===== config.mk =====
export PLATFORM = asap7
export DESIGN_NAME = fpu_seq_ctrl
export DESIGN_NICKNAME = d
export VERILOG_FILES = /design/src/rtl/fpu_seq_ctrl.sv
export SDC_FILE = /design/constraint.sdc
export NUM_CORES = 1
export LEC_CHECK = 0
export BUFFER_PORTS_ARGS = -buffer_cell BUFx2_ASAP7_75t_R
export CAP_MARGIN = 0
export CORE_AREA = 1.5 1.5 7.4 7.6
export CORNER = TC
export CTS_BUF_LIST = BUFx16f_ASAP7_75t_R
export DETAILED_ROUTE_END_ITERATION = 12
export DIE_AREA = 0 0 8.9 9.1
export PLACE_DENSITY = 0.76
export SYNTH_ARGS = -nofsm -noshare
export SYNTH_HDL_FRONTEND = slang
export SYNTH_SLANG_ARGS = --single-unit

===== constraint.sdc =====
# times in ps, capacitances in fF
create_clock -name CLK -period 220 [get_ports CLK]
set_clock_uncertainty 10 [all_clocks]
set_input_delay 22 -clock CLK [delete_from_list [all_inputs] [get_ports CLK]]
set_output_delay 22 -clock CLK [all_outputs]
set_load 1 [all_outputs]

===== src/rtl/fpu_seq_ctrl.sv =====
// Main decoder with a start/ready/done sequencer for a variable-latency RV32F FPU.
// Define FPU_DIV_EN to decode FDIV.S; otherwise it is reported as illegal.
module fpu_seq_ctrl #(
  parameter int TIMEOUT_CYCLES = 64,
  parameter int FPU_CTRL_W     = 3,
  parameter int CNT_W          = $clog2(TIMEOUT_CYCLES + 1)
) (
  input  logic                  CLK,
  input  logic                  RST,
  input  logic                  instr_valid,
  input  logic [6:0]            op,
  input  logic [2:0]            funct3,
  input  logic [6:0]            funct7,
  input  logic                  Zero,
  input  logic                  fpu_ready,
  input  logic                  fpu_done,
  output logic                  PCSrc,
  output logic                  ResultSrc,
  output logic                  MemWrite,
  output logic [2:0]            ALUControl,
  output logic                  ALUSrc,
  output logic [1:0]            ImmSrc,
  output logic                  RegWrite,
  output logic [FPU_CTRL_W-1:0] FPUControl,
  output logic                  ALU_FPU_Select,
  output logic                  fpu_start,
  output logic                  stall,
  output logic                  illegal,
  output logic                  fpu_err
);

  localparam logic [6:0] OP_R  = 7'b0110011;
  localparam logic [6:0] OP_I  = 7'b0010011;
  localparam logic [6:0] OP_LW = 7'b0000011;
  localparam logic [6:0] OP_SW = 7'b0100011;
  localparam logic [6:0] OP_B  = 7'b1100011;
  localparam logic [6:0] OP_FP = 7'b1010011;

  localparam logic [CNT_W-1:0] CNT_LAST = CNT_W'(TIMEOUT_CYCLES - 1);
  localparam logic [CNT_W-1:0] CNT_MAX  = CNT_W'(TIMEOUT_CYCLES);

  typedef enum logic [1:0] {S_IDLE, S_ISSUE, S_WAIT, S_WB} state_t;

  state_t                state, state_nxt;
  logic [CNT_W-1:0]      cnt, cnt_nxt;
  logic [FPU_CTRL_W-1:0] fctl_q, fctl_nxt;
  logic                  err_q, err_nxt;
  logic                  is_fp;
  logic [FPU_CTRL_W-1:0] fp_ctl;

  always_ff @(posedge CLK or negedge RST) begin
    if (!RST) begin
      state  <= S_IDLE;
      cnt    <= '0;
      fctl_q <= '0;
      err_q  <= 1'b0;
    end else begin
      state  <= state_nxt;
      cnt    <= cnt_nxt;
      fctl_q <= fctl_nxt;
      err_q  <= err_nxt;
    end
  end

  // FP funct7 encodes the operation in bits [3:2]
  always_comb begin
    is_fp  = 1'b0;
    fp_ctl = FPU_CTRL_W'(funct7[3:2]);
    if (op == OP_FP) begin
      case (funct7)
        7'b0000000, 7'b0000100, 7'b0001000: is_fp = 1'b1;
`ifdef FPU_DIV_EN
        7'b0001100: is_fp = 1'b1;
`else
        7'b0001100: is_fp = 1'b0;
`endif
        default: is_fp = 1'b0;
      endcase
    end
  end

  always_comb begin
    state_nxt      = state;
    cnt_nxt        = cnt;
    fctl_nxt       = fctl_q;
    err_nxt        = err_q;
    PCSrc          = 1'b0;
    ResultSrc      = 1'b0;
    MemWrite       = 1'b0;
    ALUControl     = 3'b000;
    ALUSrc         = 1'b0;
    ImmSrc         = 2'b00;
    RegWrite       = 1'b0;
    FPUControl     = '0;
    ALU_FPU_Select = 1'b0;
    fpu_start      = 1'b0;
    stall          = 1'b0;
    illegal        = 1'b0;
    case (state)
      S_IDLE: begin
        if (instr_valid) begin
          if (is_fp) begin
            stall      = 1'b1;
            FPUControl = fp_ctl;
            fctl_nxt   = fp_ctl;
            state_nxt  = S_ISSUE;
          end else begin
            case (op)
              OP_R: begin
                RegWrite = 1'b1;
                case ({funct7, funct3})
                  {7'b0000000, 3'b000}: ALUControl = 3'b000;
                  {7'b0100000, 3'b000}: ALUControl = 3'b001;
                  {7'b0000000, 3'b111}: ALUControl = 3'b010;
                  {7'b0000000, 3'b110}: ALUControl = 3'b011;
                  {7'b0000000, 3'b010}: ALUControl = 3'b101;
                  default: begin
                    RegWrite = 1'b0;
                    illegal  = 1'b1;
                  end
                endcase
              end
              OP_I: begin
                RegWrite = 1'b1;
                ALUSrc   = 1'b1;
              end
              OP_LW: begin
                RegWrite  = 1'b1;
                ALUSrc    = 1'b1;
                ResultSrc = 1'b1;
              end
              OP_SW: begin
                MemWrite = 1'b1;
                ALUSrc   = 1'b1;
                ImmSrc   = 2'b01;
              end
              OP_B: begin
                if (funct3 == 3'b000 || funct3 == 3'b001) begin
                  ALUControl = 3'b001;
                  ImmSrc     = 2'b10;
                  PCSrc      = funct3[0] ? !Zero : Zero;
                end else begin
                  illegal = 1'b1;
                end
              end
              default: illegal = 1'b1;
            endcase
          end
        end
      end
      S_ISSUE: begin
        stall      = 1'b1;
        FPUControl = fctl_q;
        fpu_start  = fpu_ready;
        if (fpu_ready) begin
          cnt_nxt   = '0;
          state_nxt = S_WAIT;
        end
      end
      S_WAIT: begin
        stall      = 1'b1;
        FPUControl = fctl_q;
        if (cnt != CNT_MAX) cnt_nxt = cnt + CNT_W'(1);
        // done on the timeout cycle still completes normally
        if (fpu_done) begin
          state_nxt = S_WB;
        end else if (cnt == CNT_LAST) begin
          err_nxt   = 1'b1;
          state_nxt = S_IDLE;
        end
      end
      S_WB: begin
        RegWrite       = 1'b1;
        ALU_FPU_Select = 1'b1;
        FPUControl     = fctl_q;
        state_nxt      = S_IDLE;
      end
      default: state_nxt = S_IDLE;
    endcase
    fpu_err = err_q;
    // reset forces every output low without waiting for a clock
    if (!RST) begin
      PCSrc          = 1'b0;
      ResultSrc      = 1'b0;
      MemWrite       = 1'b0;
      ALUControl     = 3'b000;
      ALUSrc         = 1'b0;
      ImmSrc         = 2'b00;
      RegWrite       = 1'b0;
      FPUControl     = '0;
      ALU_FPU_Select = 1'b0;
      fpu_start      = 1'b0;
      stall          = 1'b0;
      illegal        = 1'b0;
      fpu_err        = 1'b0;
    end
  end

endmodule


==> impl_metrics.py <==
metrics = {
    "setup_path": {
        "slowest_stage": "DFFASRHQNx1",
        "start_kind": "register",
        "end_kind": "output port",
        "crit_required_ps": 188,
        "path_class": "reg -> out",
        "worst_ep_arrival_time_ps": 228,
        "crit_path_cell_trace": "AND3x1, AND2x2, INVx2, NOR2x2, AND5x2, BUFx3",
        "cp_top_family": "simple AND/OR/NAND/NOR gates",
        "worstPathMaxFanout": 6,
        "slowest_delay_ps": 57,
        "critPathBufInv": 2,
    },
    "floorplanning": {
        "core_area_um2": 35.0,
        "die_w_um": 8.90,
        "initial_utilization": 0.439,
        "die_height_um": 9.10,
        "rows": 22,
        "die-area_um2": 81.0,
        "io_pins": 41,
    },
    "yosys": {
        "synth-compound-area-share": 0.195,
        "syn_area_um2": 15.3,
        "synth-simple-area-share": 0.394,
        "yosys.area_share.adder": 0,
        "syn_inst": 133,
        "synth.avg_cell_area_um2": 0.115,
        "synthFlopType": "DFFASRHQNx1",
        "yosysTopAreaCellShare": 0.297,
        "async_reset_ff_frac": 1.00,
        "yosys.area.top_type": "DFFASRHQNx1",
        "ys_ff_latch": 12,
        "ys_warn_count": 1,
        "yosysUniqueCellTypes": 31,
        "synth_xor_area_frac": 0.0209,
        "synth_comb_area_leader": "simple AND/OR/NAND/NOR gates",
        "synth_seq_area_share": 0.297,
        "yosys-top-cells-area": "DFFASRHQNx1 (30%), INVx1 (7.4%), AND3x1 (6.8%)",
    },
    "detailed_routing": {
        "m3_length_um": 199,
        "dr_total_vias": 1526,
        "drtIter0Drc": 27,
        "dr.pass1.iters": 3,
        "viasPerCell": 5.98,
        "drc": 0,
        "wl_m4_um": 39,
        "wl_m2_um": 138,
        "ant_nets": 0,
        "routed_wl_um": 404,
        "wl_per_cell_um": 1.58,
    },
    "power_and_ir_drop": {
        "power_density_nw_per_um2": 17400,
        "power.leakage_nw": 22.1,
        "ir_drop_mv": 13.8,
    },
    "sta": {
        "final_hold_viol_count": 0,
        "drv_slew": 0,
        "rsz0062_at_grt": "true",
        "tightestPinTransition_ps": 44.4,
        "clock.fmax_mhz": 3840,
        "layout_setup_ws_ps": -40.5,
        "slew_headroom": 0.861,
        "setup-violations-final": 23,
        "post-route-period-util": 1.18,
        "post-route-min-period_ps": 260,
    },
    "placement": {
        "gp_congestion": 0.491,
        "dpl.hpwl_um": 318,
        "portBuffers": 39,
        "dp_cells": 243,
    },
    "final_layout": {
        "nFillCells": 199,
        "instances_no_fill": 255,
        "diodes": 0,
        "regArea_um2": 4.55,
        "final_nets": 235,
        "multi_input_area_um2": 9.65,
        "layout-drive-gt1-share": 0.507,
        "final_util": 0.680,
        "syn_to_final_growth_pct": 55.0,
    },
    "clocking": {
        "cts_root_buf": "BUFx16f",
        "cts_tree": "built",
        "cts_buffers": 3,
        "clock_latency_ps": 35,
        "cts.sinks": 12,
        "cts_max_level": 1,
        "clk_pin_slew_ps": 8,
        "clockBufferDepth": 2,
    },
    "run_status": {
        "failed_checks": "setup timing",
        "status": "finished with violations",
    },
    "global_routing": {
        "overflow": 0,
        "grt_start_max_net_pins": 21,
        "track_usage": 0.0604,
        "grt_pass1_vias": 1450,
        "grt_first_pass_wirelength_um": 629,
    },
    "flow_run": {
        "cap_violations": 0,
    },
    "min_path": {
        "hp-class": "in -> reg",
    },
}
[worst register-to-register path: stages (launching register included)]
cell	delay, ps
DFFASRHQNx1	65
AND3x1	30
AND5x1	45
OA21x2	31
AO21x1	20
AO21x2	20
[final cells by class]
class | count | share of cell area
clock buffer | 3 | 0.0405
clock inverter | 1 | 0.00245
inverter | 27 | 0.0533
multi-input combinational | 90 | 0.406
sequential | 12 | 0.191
tap | 44 | 0.0540
tie | 13 | 0.0239
timing repair buffer | 65 | 0.229
[report_power, final]
| part | leakage (nW) | total [mW] | internal (mW) | switching [mW] |
|---|---|---|---|---|
| Combinational | 18.5 | 0.209 | 0.115 | 0.0936 |
| Sequential | 1.99 | 0.0775 | 0.0690 | 0.00854 |
| Clock | 1.59 | 0.127 | 0.0953 | 0.0313 |
[synthesized netlist by cell type (all sizes together) (2+ instances only)]
| cell type | number |
|---|---|
| AND2 | 12 |
| AND3 | 12 |
| AND4 | 6 |
| AND5 | 5 |
| AO21 | 16 |
| AO32 | 2 |
| BUF | 2 |
| DFFASRHQN | 12 |
| INV | 27 |
| NAND2 | 4 |
| NOR2 | 6 |
| OA21 | 5 |
| OAI21 | 2 |
| OR3 | 7 |
| OR4 | 4 |
| XOR2 | 2 |
[layout by cell type, fill, tap and decap left out, drive strengths merged]
cell type / instances
BUF: 68
TIEHI: 12
AOI211: 1
AO221: 1
NAND2: 4
AND3: 12
DFFASRHQN: 12
OAI21: 2
AOI21: 1
OR5: 1
OR2: 1
NOR2: 6
OR3: 7
AO21: 16
AO32: 2
OA211: 1
INV: 28
OR4: 4
AND5: 5
NOR3: 1
AND4: 6
OA21: 5
XOR2: 2
AND2: 12
TIELO: 1
[stage by stage]
| stage | worst slack, ps | setup TNS [ps] | hold WS, ps | area, um^2 | power [mW] |
|---|---|---|---|---|---|
| after floorplan | -19.3 | -115 | -9.16 | 16.0 | 0.186 |
| after global placement | -19.0 | -135 | 29.9 | 21.6 | 0.252 |
| after detailed placement | -20.5 | -158 | 30.3 | 21.6 | 0.255 |
| after CTS | -41.4 | -503 | 5.06 | 23.5 | 0.403 |
| after global routing | -49.3 | -687 | 5.92 | 23.8 | 0.426 |
| final | -40.5 | -527 | 4.95 | 23.8 | 0.413 |
[registers in the layout, indices dropped and copies added (netlist names)]
| register | cells |
|---|---|
| fctl_q | 2 |
| state | 2 |
| cnt | 7 |
| err_q | 1 |
[path summary, 6_finish.rpt]
kind,from,to,slack (ps),cells past startpoint
min,fpu_done,state[0],5,2
min in group asynchronous,RST,cnt[0],7,3
max,state[0],ALUControl[2],-40,6
max reg2reg,cnt[1],cnt[4],-18,5
min reg2reg,err_q,err_q,45,1
max in group asynchronous,RST,state[0],177,3
[metal layers]
metal,part of all wire,vias to the layer above,global-route usage
M7,0,-,0
M1,-,605,-
M3,0.49,89,0.128
M4,0.097,30,0.0214
M6,0,0,0
M5,0.067,0,0.0232
M2,0.34,802,0.121
[what timing repair did]
action,in CTS,in global routing
endpoints found under the hold margin,12,0
setup buffers,5,2
setup endpoints to repair,24,25
resized for setup,22,2
cloned,0,0
pin swaps,19,5
hold buffers,1,0
[cell families after synthesis]
| family | Yosys count |
|---|---|
| xor gates and xnor gates | 2 |
| buffers and inverters | 29 |
| AOI/OAI and AO/OA | 29 |
| and+or+nand+nor | 59 |
| other | 2 |
| DFF | 12 |
(Power assumes the default switching activity.)
